File: config.mk
export PLATFORM = asap7
export DESIGN_NAME = muldiv_unit
export DESIGN_NICKNAME = d
export VERILOG_FILES = /design/src/rtl/muldiv_unit.sv
export SDC_FILE = /design/constraint.sdc
export NUM_CORES = 1
export LEC_CHECK = 0
export ABC_AREA = 0
export BUFFER_PORTS_ARGS = -buffer_cell BUFx4_ASAP7_75t_R
export CORE_MARGIN = 2
export CORE_UTILIZATION = 55
export CORNER = BC
export CTS_BUF_LIST = BUFx4_ASAP7_75t_R
export DETAILED_ROUTE_END_ITERATION = 10
export PLACE_DENSITY = 0.75
export SYNTH_ARGS = -nofsm -noshare
export SYNTH_HDL_FRONTEND = slang
export SYNTH_SLANG_ARGS = --single-unit
File: constraint.sdc
# times in ps, capacitances in fF
create_clock -name clk -period 799 [get_ports clk]
set_input_delay 79.9 -clock clk [delete_from_list [all_inputs] [get_ports clk]]
set_output_delay 79.9 -clock clk [all_outputs]
set_load 1 [all_outputs]
File: src/rtl/muldiv_unit.sv
// Iterative RV32M-style multiply/divide unit: one bit per cycle shift-add
// multiply and restoring divide, with early-out for divide special cases.
module muldiv_unit #(
    parameter int XLEN  = 32,
    parameter int TAG_W = 5
) (
    input  logic             clk,
    input  logic             rst,
    input  logic             in_valid,
    output logic             in_ready,
    input  logic [2:0]       in_op,
    input  logic [XLEN-1:0]  in_a,
    input  logic [XLEN-1:0]  in_b,
    input  logic [TAG_W-1:0] in_tag,
    input  logic             kill,
    output logic             out_valid,
    input  logic             out_ready,
    output logic [XLEN-1:0]  out_result,
    output logic [TAG_W-1:0] out_tag
);

    localparam int CW = $clog2(XLEN);
    localparam logic [CW-1:0]   CNT_LAST = CW'(XLEN - 1);
    localparam logic [XLEN-1:0] XMIN     = {1'b1, {(XLEN-1){1'b0}}};

    localparam logic [2:0] OP_MUL    = 3'b000;
    localparam logic [2:0] OP_MULH   = 3'b001;
    localparam logic [2:0] OP_MULHSU = 3'b010;
    localparam logic [2:0] OP_MULHU  = 3'b011;
    localparam logic [2:0] OP_DIV    = 3'b100;
    localparam logic [2:0] OP_DIVU   = 3'b101;
    localparam logic [2:0] OP_REM    = 3'b110;
    localparam logic [2:0] OP_REMU   = 3'b111;

    typedef enum logic [1:0] {
        IDLE = 2'b00,
        CALC = 2'b01,
        DONE = 2'b10
    } state_t;

    state_t              state_r;
    state_t              state_nxt_s;

    logic [2:0]          op_r;
    logic [TAG_W-1:0]    tag_r;
    logic                qneg_r;
    logic                rneg_r;
    logic [XLEN-1:0]     hi_r;
    logic [XLEN-1:0]     lo_r;
    logic [XLEN-1:0]     mcand_r;
    logic [CW-1:0]       cnt_r;
    logic [XLEN-1:0]     res_r;
    logic [TAG_W-1:0]    otag_r;

    logic                accept_s;
    logic                last_s;
    logic                a_signed_s;
    logic                b_signed_s;
    logic                a_neg_s;
    logic                b_neg_s;
    logic [XLEN-1:0]     mag_a_s;
    logic [XLEN-1:0]     mag_b_s;
    logic                div_zero_s;
    logic                div_ovf_s;
    logic                early_s;
    logic [XLEN-1:0]     early_res_s;
    logic [XLEN:0]       sum_s;
    logic [XLEN:0]       trial_s;
    logic [XLEN-1:0]     hi_nxt_s;
    logic [XLEN-1:0]     lo_nxt_s;
    logic [2*XLEN-1:0]   prod_s;
    logic [XLEN-1:0]     quo_s;
    logic [XLEN-1:0]     rem_s;
    logic [XLEN-1:0]     final_s;

    assign in_ready   = (state_r == IDLE) && !kill;
    assign out_valid  = (state_r == DONE);
    assign out_result = res_r;
    assign out_tag    = otag_r;
    assign accept_s   = in_valid && in_ready;
    assign last_s     = (cnt_r == CNT_LAST);

    // Request decode: operand signedness, magnitudes and divide special cases.
    always_comb begin
        a_signed_s  = (in_op == OP_MULH) || (in_op == OP_MULHSU) ||
                      (in_op == OP_DIV)  || (in_op == OP_REM);
        b_signed_s  = (in_op == OP_MULH) || (in_op == OP_DIV) || (in_op == OP_REM);
        a_neg_s     = a_signed_s && in_a[XLEN-1];
        b_neg_s     = b_signed_s && in_b[XLEN-1];
        mag_a_s     = a_neg_s ? (~in_a + {{(XLEN-1){1'b0}}, 1'b1}) : in_a;
        mag_b_s     = b_neg_s ? (~in_b + {{(XLEN-1){1'b0}}, 1'b1}) : in_b;
        div_zero_s  = in_op[2] && (in_b == '0);
        div_ovf_s   = in_op[2] && !in_op[0] && (in_a == XMIN) && (in_b == '1);
        early_s     = div_zero_s || div_ovf_s;
        early_res_s = '0;
        if (div_zero_s) begin
            early_res_s = in_op[1] ? in_a : '1;
        end else if (div_ovf_s) begin
            early_res_s = in_op[1] ? '0 : XMIN;
        end else begin
            early_res_s = '0;
        end
    end

    // One iteration step; hi holds partial product / remainder, lo the multiplier / quotient.
    always_comb begin
        sum_s   = {1'b0, hi_r} + (lo_r[0] ? {1'b0, mcand_r} : {(XLEN+1){1'b0}});
        trial_s = {hi_r, lo_r[XLEN-1]};
        if (op_r[2]) begin
            if (trial_s >= {1'b0, mcand_r}) begin
                hi_nxt_s = trial_s[XLEN-1:0] - mcand_r;
                lo_nxt_s = {lo_r[XLEN-2:0], 1'b1};
            end else begin
                hi_nxt_s = trial_s[XLEN-1:0];
                lo_nxt_s = {lo_r[XLEN-2:0], 1'b0};
            end
        end else begin
            hi_nxt_s = sum_s[XLEN:1];
            lo_nxt_s = {sum_s[0], lo_r[XLEN-1:1]};
        end
    end

    // Sign fix-up and result selection from the final iteration step.
    always_comb begin
        prod_s  = qneg_r ? (~{hi_nxt_s, lo_nxt_s} + {{(2*XLEN-1){1'b0}}, 1'b1})
                         : {hi_nxt_s, lo_nxt_s};
        quo_s   = qneg_r ? (~lo_nxt_s + {{(XLEN-1){1'b0}}, 1'b1}) : lo_nxt_s;
        rem_s   = rneg_r ? (~hi_nxt_s + {{(XLEN-1){1'b0}}, 1'b1}) : hi_nxt_s;
        final_s = '0;
        case (op_r)
            OP_MUL:                        final_s = prod_s[XLEN-1:0];
            OP_MULH, OP_MULHSU, OP_MULHU:  final_s = prod_s[2*XLEN-1:XLEN];
            OP_DIV, OP_DIVU:               final_s = quo_s;
            OP_REM, OP_REMU:               final_s = rem_s;
            default:                       final_s = '0;
        endcase
    end

    // Next-state logic; kill wins over completion and over the output handshake.
    always_comb begin
        state_nxt_s = state_r;
        case (state_r)
            IDLE: begin
                if (accept_s) begin
                    state_nxt_s = early_s ? DONE : CALC;
                end else begin
                    state_nxt_s = IDLE;
                end
            end
            CALC: begin
                if (kill) begin
                    state_nxt_s = IDLE;
                end else if (last_s) begin
                    state_nxt_s = DONE;
                end else begin
                    state_nxt_s = CALC;
                end
            end
            DONE: begin
                if (kill || out_ready) begin
                    state_nxt_s = IDLE;
                end else begin
                    state_nxt_s = DONE;
                end
            end
            default: state_nxt_s = IDLE;
        endcase
    end

    // State register.
    always_ff @(posedge clk) begin
        if (rst) begin
            state_r <= IDLE;
        end else begin
            state_r <= state_nxt_s;
        end
    end

    // Datapath; result and tag registers are non-zero only while in DONE.
    always_ff @(posedge clk) begin
        if (rst) begin
            op_r    <= 3'b000;
            tag_r   <= '0;
            qneg_r  <= 1'b0;
            rneg_r  <= 1'b0;
            hi_r    <= '0;
            lo_r    <= '0;
            mcand_r <= '0;
            cnt_r   <= '0;
            res_r   <= '0;
            otag_r  <= '0;
        end else begin
            case (state_r)
                IDLE: begin
                    if (accept_s) begin
                        op_r   <= in_op;
                        tag_r  <= in_tag;
                        qneg_r <= a_neg_s ^ b_neg_s;
                        rneg_r <= a_neg_s;
                        hi_r   <= '0;
                        cnt_r  <= '0;
                        if (in_op[2]) begin
                            lo_r    <= mag_a_s;
                            mcand_r <= mag_b_s;
                        end else begin
                            lo_r    <= mag_b_s;
                            mcand_r <= mag_a_s;
                        end
                        if (early_s) begin
                            res_r  <= early_res_s;
                            otag_r <= in_tag;
                        end
                    end
                end
                CALC: begin
                    hi_r  <= hi_nxt_s;
                    lo_r  <= lo_nxt_s;
                    cnt_r <= cnt_r + 1'b1;
                    if (!kill && last_s) begin
                        res_r  <= final_s;
                        otag_r <= tag_r;
                    end
                end
                DONE: begin
                    if (kill || out_ready) begin
                        res_r  <= '0;
                        otag_r <= '0;
                    end
                end
                default: begin
                    res_r  <= '0;
                    otag_r <= '0;
                end
            endcase
        end
    end

endmodule

; Word level (Yosys, flattened, before mapping)
; Cells that the tools add are included.
[classes]
magnitude_cmp = 1
add_sub_neg = 8
n_reduce_logical = 28
n_eq_ne = 20
bitwise = 6
muxes = 39
[op_table]
columns = cell, count
row1 = $mux W32, 20
row2 = $add A32 B1 Y32 const B, 4
row3 = $not A32 Y32, 4
row4 = $pmux W32 S2, 2
row5 = $pmux W32 S4, 1
row6 = $pmux W32 S3, 1
row7 = $add A64 B1 Y64 const B, 1
row8 = $eq A32 B32 Y1 const B, 2
row9 = $mux W64, 1
row10 = $not A64 Y64, 1
row11 = $add A32 B32 Y33, 1
row12 = $ge A33 B32 Y1, 1
row13 = $logic_not A32 Y1, 1
row14 = $sub A32 B32 Y32, 1
row15 = $mux W5, 5
row16 = $eq A3 B3 Y1 const B, 6
row17 = $pmux W5 S3, 1
row18 = $mux W2, 5
row19 = $pmux W5 S2, 1
row20 = $eq A3 B2 Y1 const B, 3
row21 = $logic_and A1 B1 Y1, 9
row22 = $logic_or A1 B1 Y1, 7
row23 = $eq A3 B1 Y1 const B, 2
row24 = $ne A2 B2 Y1 const B, 3
row25 = other kinds (16), 19
[totals]
in_bits = 77
output_inout_bits = 39
register_bits = 150
wordCells = 113

; Longest topological paths before layout
; Gate-level depths: netlist of run 1.
[logic_depth]
word_depth = 9
mapped_depth = 24
ltp_nobuf = 16

; Least setup slack after synthesis of run 1
; OpenSTA, ideal clock, no wires.
[synth_timing]
path_kind = register to register
start = reg lo_r[0]
end = reg res_r[27], in the netlist out_result[27]
path_slack_ps = 200.9
required_ps = 784.0
setup_ps = 15.0
path_buffers = 8
arrival_time_ps = 583.1
period_less_slack_ps = 598.1
stages_incl_launch_ff = 24
path_cell_list = DFFHQNx1 -> BUFx2 -> BUFx2 -> BUFx2 -> BUFx2 -> BUFx2 -> BUFx2 -> BUFx2 -> OR2x2 -> FAx1 -> INVx1 -> AO21x1 -> AOI211x1 -> OR2x2 -> XNOR2x2 -> AO221x1 -> BUFx2 -> AND5x2 -> AND3x1 -> AND4x1 -> AO31x2 -> AO221x1 -> OA211x2 -> OA21x2
[synth_between]
elab_chain_cells = 9
word_cells_on_any_way = 16
classes_between = add/sub (4) / mux (9) / bitwise (3)
[synth_rtl]
columns = element, line
row1 = start: declaration, 49  ; logic [XLEN-1:0] lo_r;
row2 = start signal: assignment, 203  ; lo_r <= mag_a_s;
row3 = start signal: assignment, 206  ; lo_r <= mag_b_s;
row4 = start signal: assignment, 217  ; lo_r <= lo_nxt_s;
row5 = $mux W32, 107  ; sum_s = {1'b0, hi_r} + (lo_r[0] ? {1'b0, mcand_r} : {(XLEN+1){1'b0}});
row6 = $add A32 B32 Y33, 107
row7 = $mux W32, 109  ; if (op_r[2]) begin
row8 = $not A64 Y64 / $not A32 Y32 (equally long branches), "125, 128"
row9 = $add A64 B1 Y64 / $add A32 B1 Y32 (equally long branches), "125, 128"
row10 = $mux W64 / $mux W32 (equally long branches), "125, 128"
row11 = $pmux W32 S4 *, 130  ; case (op_r)
row12 = $mux W32 *, 219  ; if (!kill && last_s) begin
row13 = $pmux W32 S3 *, 193  ; case (state_r)
row14 = end signal: assignment, 210  ; res_r <= early_res_s;
row15 = end signal: assignment, 220  ; res_r <= final_s;
row16 = end: declaration, 52  ; logic [XLEN-1:0] res_r;
; Every way passes the cells marked *; elsewhere a longest branch is shown, timed or not. The select of a mux whose other input is x is not followed.
; A chain may end at the register's enable or synchronous reset.

; Worst setup path in the final report of run 1
[layout_timing]
start = reg mcand_r[12]
end = reg res_r[27], in the netlist out_result[27]
[layout_between]
elab_chain_cells = 9
word_cells_on_any_way = 20
classes_between = add/sub (5) / order compare (1) / mux (11) / bitwise (3)
[layout_rtl]
columns = element, line
row1 = start: declaration, 50  ; logic [XLEN-1:0] mcand_r;
row2 = start signal: assignment, 204  ; mcand_r <= mag_b_s;
row3 = start signal: assignment, 207  ; mcand_r <= mag_a_s;
row4 = $mux W32 (tied with other cells), 107
row5 = $add A32 B32 Y33 (tied with other cells), 107
row6 = $mux W32, 109
row7 = $not A64 Y64 (tied with other cells), 125  ; prod_s = qneg_r ? (~{hi_nxt_s, lo_nxt_s} + {{(2*XLEN-1){1'b0}}, 1'b1})
row8 = $add A64 B1 Y64 (tied with other cells), 125
row9 = $mux W64 (tied with other cells), 125
row10 = $pmux W32 S4 *, 130
row11 = $mux W32 *, 219
row12 = $pmux W32 S3 *, 193
; Marked as above.

==> run_results.csv, run 1 <==
group,metric,value,unit
placed_design,dpl.hpwl,7320,um
cells_and_area,final_cell_mix,"AO21x1 (211), OA21x2 (188), AND2x2 (184)",
sta,max_slew.worst_pin.slew,288,ps
sta,fin_worst_skew,8.38,ps
cts,clkLatencyLatePin,66,ps
power_and_ir_drop,power,0.00108,W
synthesis,synth-seq-cells,150,
sta,slew_viol_final,0,
synthesis,synth_compound_area_frac,0.362,
synthesis,ys_types,46,
sta,setup_viol_count_final,0,
drt,wl_m3,4510,um
setup_path,cp_max_fo,19,
synthesis,synthArstFlopShare,0,
setup_path,critPathLaunchType,"register",
cts,cts_tree,"done",
drt,drt_pre_antenna_iters,5,
global_route,grt_overflow,0,
drt,via_per_inst,9.72,
min_path,worst_hold_path_type,"in2reg",
die,pin_count,116,
synthesis,ys_warn_count,1,
power_and_ir_drop,p_per_area,3370,mW/mm^2
sta,timing.setup.tns,0,ps
synthesis,synth_xor_xnor_area_share,0.109,
placed_design,place.gp.congestion,0.649,
cells_and_area,fin_area,320,sq um
sta,maxSlewHeadroom,0.0986,
synthesis,synth-simple-area-share,0.300,
cts,cts_resized,0,
sta,max_freq,1650,MHz
global_route,grt.total_usage,0.138,
global_route,grt_first_pass_wirelength,13700,um
cells_and_area,antenna_cells,0,
drt,wl_m4,1530,um
power_and_ir_drop,p_leak,227,nW
die,start_util,0.556,
cts,holdBufCountCts,0,
drt,wl_per_cell,3.36,um
drt,num_vias,27500,
cts,cts_sinks,150,
cells_and_area,drive_gt1_frac,0.418,
run,maxCapViolCount,0,
cts,post_cts.repair.setup_buffers,0,
sta,hold_viol_final,0,
cells_and_area,nets,2718,
cts,clk_pin_slew,21,ps
cells_and_area,post-route-util,0.563,
sta,timing.final.crit_period,607,ps
synthesis,syn-num-nets,2813,
status,outcome,"finished, final reports clean",
synthesis,avgSynthCellArea,0.116,sq um
cts,clockBufferDepth,2,
die,die-area,783,sq um
drt,finalWirelength,9500,um
synthesis,yosys.area_share.adder,0.0150,
setup_path,critPathArrivalTime,664,ps
drt,detail-route-antenna-nets,0,
global_route,grt_pass1_vias,23200,
drt,drc,0,
setup_path,end_kind,"register",
die,die_y,28.0,um
cells_and_area,final_common_cell,"AO21x1",
cts,cts_made_buffers,17,
setup_path,crit_required,856,ps
die,dieWidth,28.0,um
synthesis,yosysSeqAreaShare,0.138,
placed_design,post_dp_cell_area,317,sq um
setup_path,critPathKind,"reg2reg",
sta,rsz0062_at_grt,"no",
cells_and_area,area_growth,1.22,%
sta,fin_crit_sh,0.759,
die,core_area,568,sq um
cts,h-tree-depth,4,
die,rows,88,
synthesis,ys.flop_type,"DFFHQNx1",
drt,wl_m2,3100,um
synthesis,syn-instance-count,2734,
synthesis,synthesis.area,316,sq um
global_route,grt_max_degree,126,
placed_design,portBuffers,115,
drt,drt_iter0_drc,939,
cts,clock-root-buffer,"BUFx4",
synthesis,synth_comb_area_leader,"compound AO/OA/AOI/OAI gates",
power_and_ir_drop,vdd_ir_drop_max,1080,uV
-- per-layer routing --
metal  global-route usage  up-vias  share of wire
M7                      0        -              0
M6                      0        0        0.00011
M5                 0.0361        4          0.037
M4                 0.0642      250           0.16
M3                  0.272     2417           0.48
M2                  0.299    15000           0.33
M1                      -     9838              -
-- cells by family after synthesis --
family          count (synthesis)
fa+ha+maj                      35
simple gates                 1016
compound gates                935
buf+inv                       384
flops                         150
xor+xnor                      214
-- report_power, final --
part           switching (W)  internal (W)
sequential         0.0000355      0.000302
clock               0.000118     0.0000628
combinational       0.000295      0.000266
total               0.000448      0.000631
-- metrics by stage --
| step | cells | hold WS, ps | worst slack (ps) |
|---|---|---|---|
| floorplan | 2734 | 39.0 | 201 |
| CTS | 2827 | 35.8 | 201 |
| finish | 2828 | 38.6 | 192 |
| detailed placement | 2795 | 40.0 | 199 |
| global route | 2828 | 31.9 | 186 |
| global placement | 2794 | 40.5 | 203 |
-- final cells by class --
type / instances / area (sq um)
fillers: 3028 / 248
clock inverters: 14 / 1.08
inverters: 142 / 6.23
clock buffers: 18 / 1.84
repair buffers: 128 / 13.4
multi-input cells: 2200 / 249
flip-flops and latches: 150 / 43.8
well taps: 176 / 5.13
-- final timing paths --
path,start,end,slack [ps],cells past startpoint
setup / recovery,mcand_r[12]$_SDFFE_PP0P_,out_result[27]$_SDFFE_PP0P_,192,14
hold / removal,in_tag[0],tag_r[0]$_SDFFE_PP0P_,39,2
setup reg to reg,mcand_r[12]$_SDFFE_PP0P_,out_result[27]$_SDFFE_PP0P_,192,14
hold reg to reg,out_result[16]$_SDFFE_PP0P_,out_result[16]$_SDFFE_PP0P_,41,1
-- synth_stat cells, drive strengths merged, types with 54 or more instances --
cell	n	area [sq um]
AND2	185	16.2
AND3	116	10.1
AND4	67	6.84
AO21	211	18.5
AOI211	66	11.5
BUF	242	17.8
DFFHQN	150	43.7
INV	142	6.21
NAND2	152	13.3
NOR2	127	11.1
OA21	188	19.2
OA211	153	17.8
OAI21	54	6.30
OR2	95	8.31
OR3	134	11.7
XNOR2	161	25.8
-- sequential cells by signal, indices dropped and copies added (netlist names), 2 cells and up --
| signal | flops |
|---|---|
| cnt_r | 5 |
| tag_r | 5 |
| lo_r | 32 |
| mcand_r | 32 |
| out_result | 32 |
| out_tag | 5 |
| hi_r | 32 |
| state_r | 2 |
| op_r | 3 |
-- critical path, stage by stage (launching register included) --
cell	delay, ps
DFFHQNx1	84
XNOR2x1	40
AND2x2	28
AO32x1	29
AO221x1	29
AO32x1	44
OR3x1	67
AOI221x1	62
AND5x2	49
AND3x1	36
AND4x1	43
AO31x2	23
AO221x1	21
OA211x2	20
OA21x2	16
Power figures use the tool's default switching activity.
==> inputs of run 2 (changes only) <==
Settings changed: PLACE_DENSITY 0.75 to 0.78.
Clock period 799 ps to 530 ps, I/O delays scaled along.
==> run_results.csv, run 2 (synthesis results as in run 1) <==
group,metric,value,unit
die,core_area,568,sq um
drt,finalWirelength,9380,um
setup_path,critical_path_cell_count,14,
drt,top_layer,"M6",
setup_path,critPathArrivalTime,571,ps
power_and_ir_drop,p_leak,239,nW
cts,clock-root-buffer,"BUFx4",
setup_path,cpPeakStageDelay,62,ps
global_route,grt_pass1_vias,23900,
setup_path,critPathLaunchType,"register",
drt,drc,0,
cells_and_area,nets,2806,
sta,rsz0062_at_grt,"no",
sta,fin_crit_sh,0.977,
die,dieWidth,28.0,um
cells_and_area,antenna_cells,0,
cells_and_area,final_common_cell,"AO21x1",
sta,fin_worst_skew,5.42,ps
drt,drt_pre_antenna_iters,5,
setup_path,end_kind,"register",
setup_path,r2r-end,"out_result[27]$_SDFFE_PP0P_",
drt,wl_m4,1590,um
cts,clockBufferDepth,2,
setup_path,crit_family,"simple AND/OR/NAND/NOR gates",
sta,timing.setup.tns,0,ps
cts,h-tree-depth,4,
placed_design,dpl.hpwl,7380,um
cts,holdBufCountCts,0,
setup_path,crit_required,584,ps
drt,wl_m2,2860,um
sta,setup_viol_count_final,0,
cts,cts_resized,0,
power_and_ir_drop,p_per_area,5030,mW/mm^2
die,die-area,783,sq um
setup_path,r2r_start,"hi_r[21]$_SDFFE_PP0P_",
cts,post_cts.repair.setup_buffers,0,
cts,cts_made_buffers,17,
setup_path,crit_buf_inv,0,
die,die_y,28.0,um
cts,cts_tree,"done",
placed_design,placedCellCount,2884,
drt,num_vias,28100,
power_and_ir_drop,vdd_ir_drop_max,1960,uV
drt,via_per_inst,9.65,
cts,cts_sinks,150,
min_path,worst_hold_path_type,"in2reg",
drt,wl_per_cell,3.22,um
cells_and_area,area_growth,3.83,%
cells_and_area,drive_gt1_frac,0.438,
setup_path,path_cells,"XNOR2x2 -> AND4x1 -> AND2x2 -> OA21x2 -> OA31x2 -> OR3x1 -> AOI221x1 -> NAND2x1 -> AND4x1 -> AND4x2 -> AO31x2 -> AO221x1 -> OA211x2 -> OA21x2",
die,start_util,0.556,
sta,timing.final.crit_period,518,ps
sta,hold_viol_final,0,
drt,drt_iter0_drc,930,
drt,wl_m3,4560,um
placed_design,place.gp.congestion,0.666,
cts,clkLatencyLatePin,62,ps
setup_path,crit_start,"hi_r[21]$_SDFFE_PP0P_",
placed_design,portBuffers,115,
global_route,grt_overflow,0,
die,pin_count,116,
drt,detail-route-antenna-nets,0,
run,maxCapViolCount,0,
setup_path,critPathKind,"reg2reg",
setup_path,r2r_cells,14,
sta,maxSlewHeadroom,0.258,
sta,slew_viol_final,0,
setup_path,cp_max_fo,11,
setup_path,crit_end,"out_result[27]$_SDFFE_PP0P_",
sta,max_freq,1930,MHz
status,outcome,"finished, final reports clean",
min_path,min_from,"in_tag[1]",
global_route,grt.total_usage,0.136,
die,rows,88,
setup_path,crit_slowest_cell,"DFFHQNx1",
global_route,grt_max_degree,71,
cells_and_area,instances_no_fill,2916,
global_route,grt_first_pass_wirelength,13700,um
sta,max_slew.worst_pin.slew,237,ps
setup_path,r2r_setup_slack,12,ps
cts,clk_pin_slew,22,ps
cells_and_area,final_cell_mix,"AO21x1 (211), OA21x2 (188), AND2x2 (184)",
==> run 2: cell count changes in the layout (fill, tap and decap cells not counted), sizes merged <==
cell,delta
CKINVDC,+2
BUF,+87
INV,-1
==> run 2: where the power goes <==
| part | total (W) | leakage, nW | switching [W] | internal (W) |
|---|---|---|---|---|
| Clock | 0.000279 | 2.23 | 0.000185 | 0.0000940 |
| Sequential | 0.000486 | 24.7 | 0.0000313 | 0.000455 |
| Combinational | 0.000885 | 212 | 0.000472 | 0.000413 |
| Total | 0.00165 | 239 | 0.000688 | 0.000962 |
==> run 2: worst min-delay path by stage <==
stage,end,cells after the start
5_1_grt,tag_r[0]$_SDFFE_PP0P_,2
6_report,tag_r[1]$_SDFFE_PP0P_,2
3_3_place_gp,out_result[10]$_SDFFE_PP0P_,1
3_5_place_dp,out_result[10]$_SDFFE_PP0P_,1
4_1_cts,tag_r[0]$_SDFFE_PP0P_,2
2_1_floorplan,out_result[0]$_SDFFE_PP0P_,1
==> run 2: layout make-up <==
type	count	area, sq um
Clock buffer	17	1.74
Clock inverter	15	1.69
Fill cell	2901	240
Inverter	142	6.23
Multi-Input combinational cell	2200	249
Sequential cell	150	43.8
Tap cell	176	5.13
Timing Repair Buffer	216	21.1
==> run 2: routing by layer <==
layer,vias to the layer above,track usage
M6,0,0
M2,15100,0.293
M4,293,0.0568
M1,10000,-
M7,-,0
M3,2739,0.277
M5,12,0.0326
==> run 2: through the flow <==
stage / setup slack (ps) / instance area (sq um) / utilization / total power (W) / hold WS, ps
6_report: 12.4 / 328 / 0.577 / 0.00165 / 16.2
3_3_place_gp: 11.0 / 325 / 0.571 / 0.00136 / 40.8
5_1_grt: 5.48 / 328 / 0.577 / 0.00168 / 11.5
3_5_place_dp: 5.25 / 325 / 0.571 / 0.00137 / 40.3
4_1_cts: 24.5 / 328 / 0.577 / 0.00163 / 13.0
2_1_floorplan: 3.21 / 317 / - / 0.00123 / 39.0
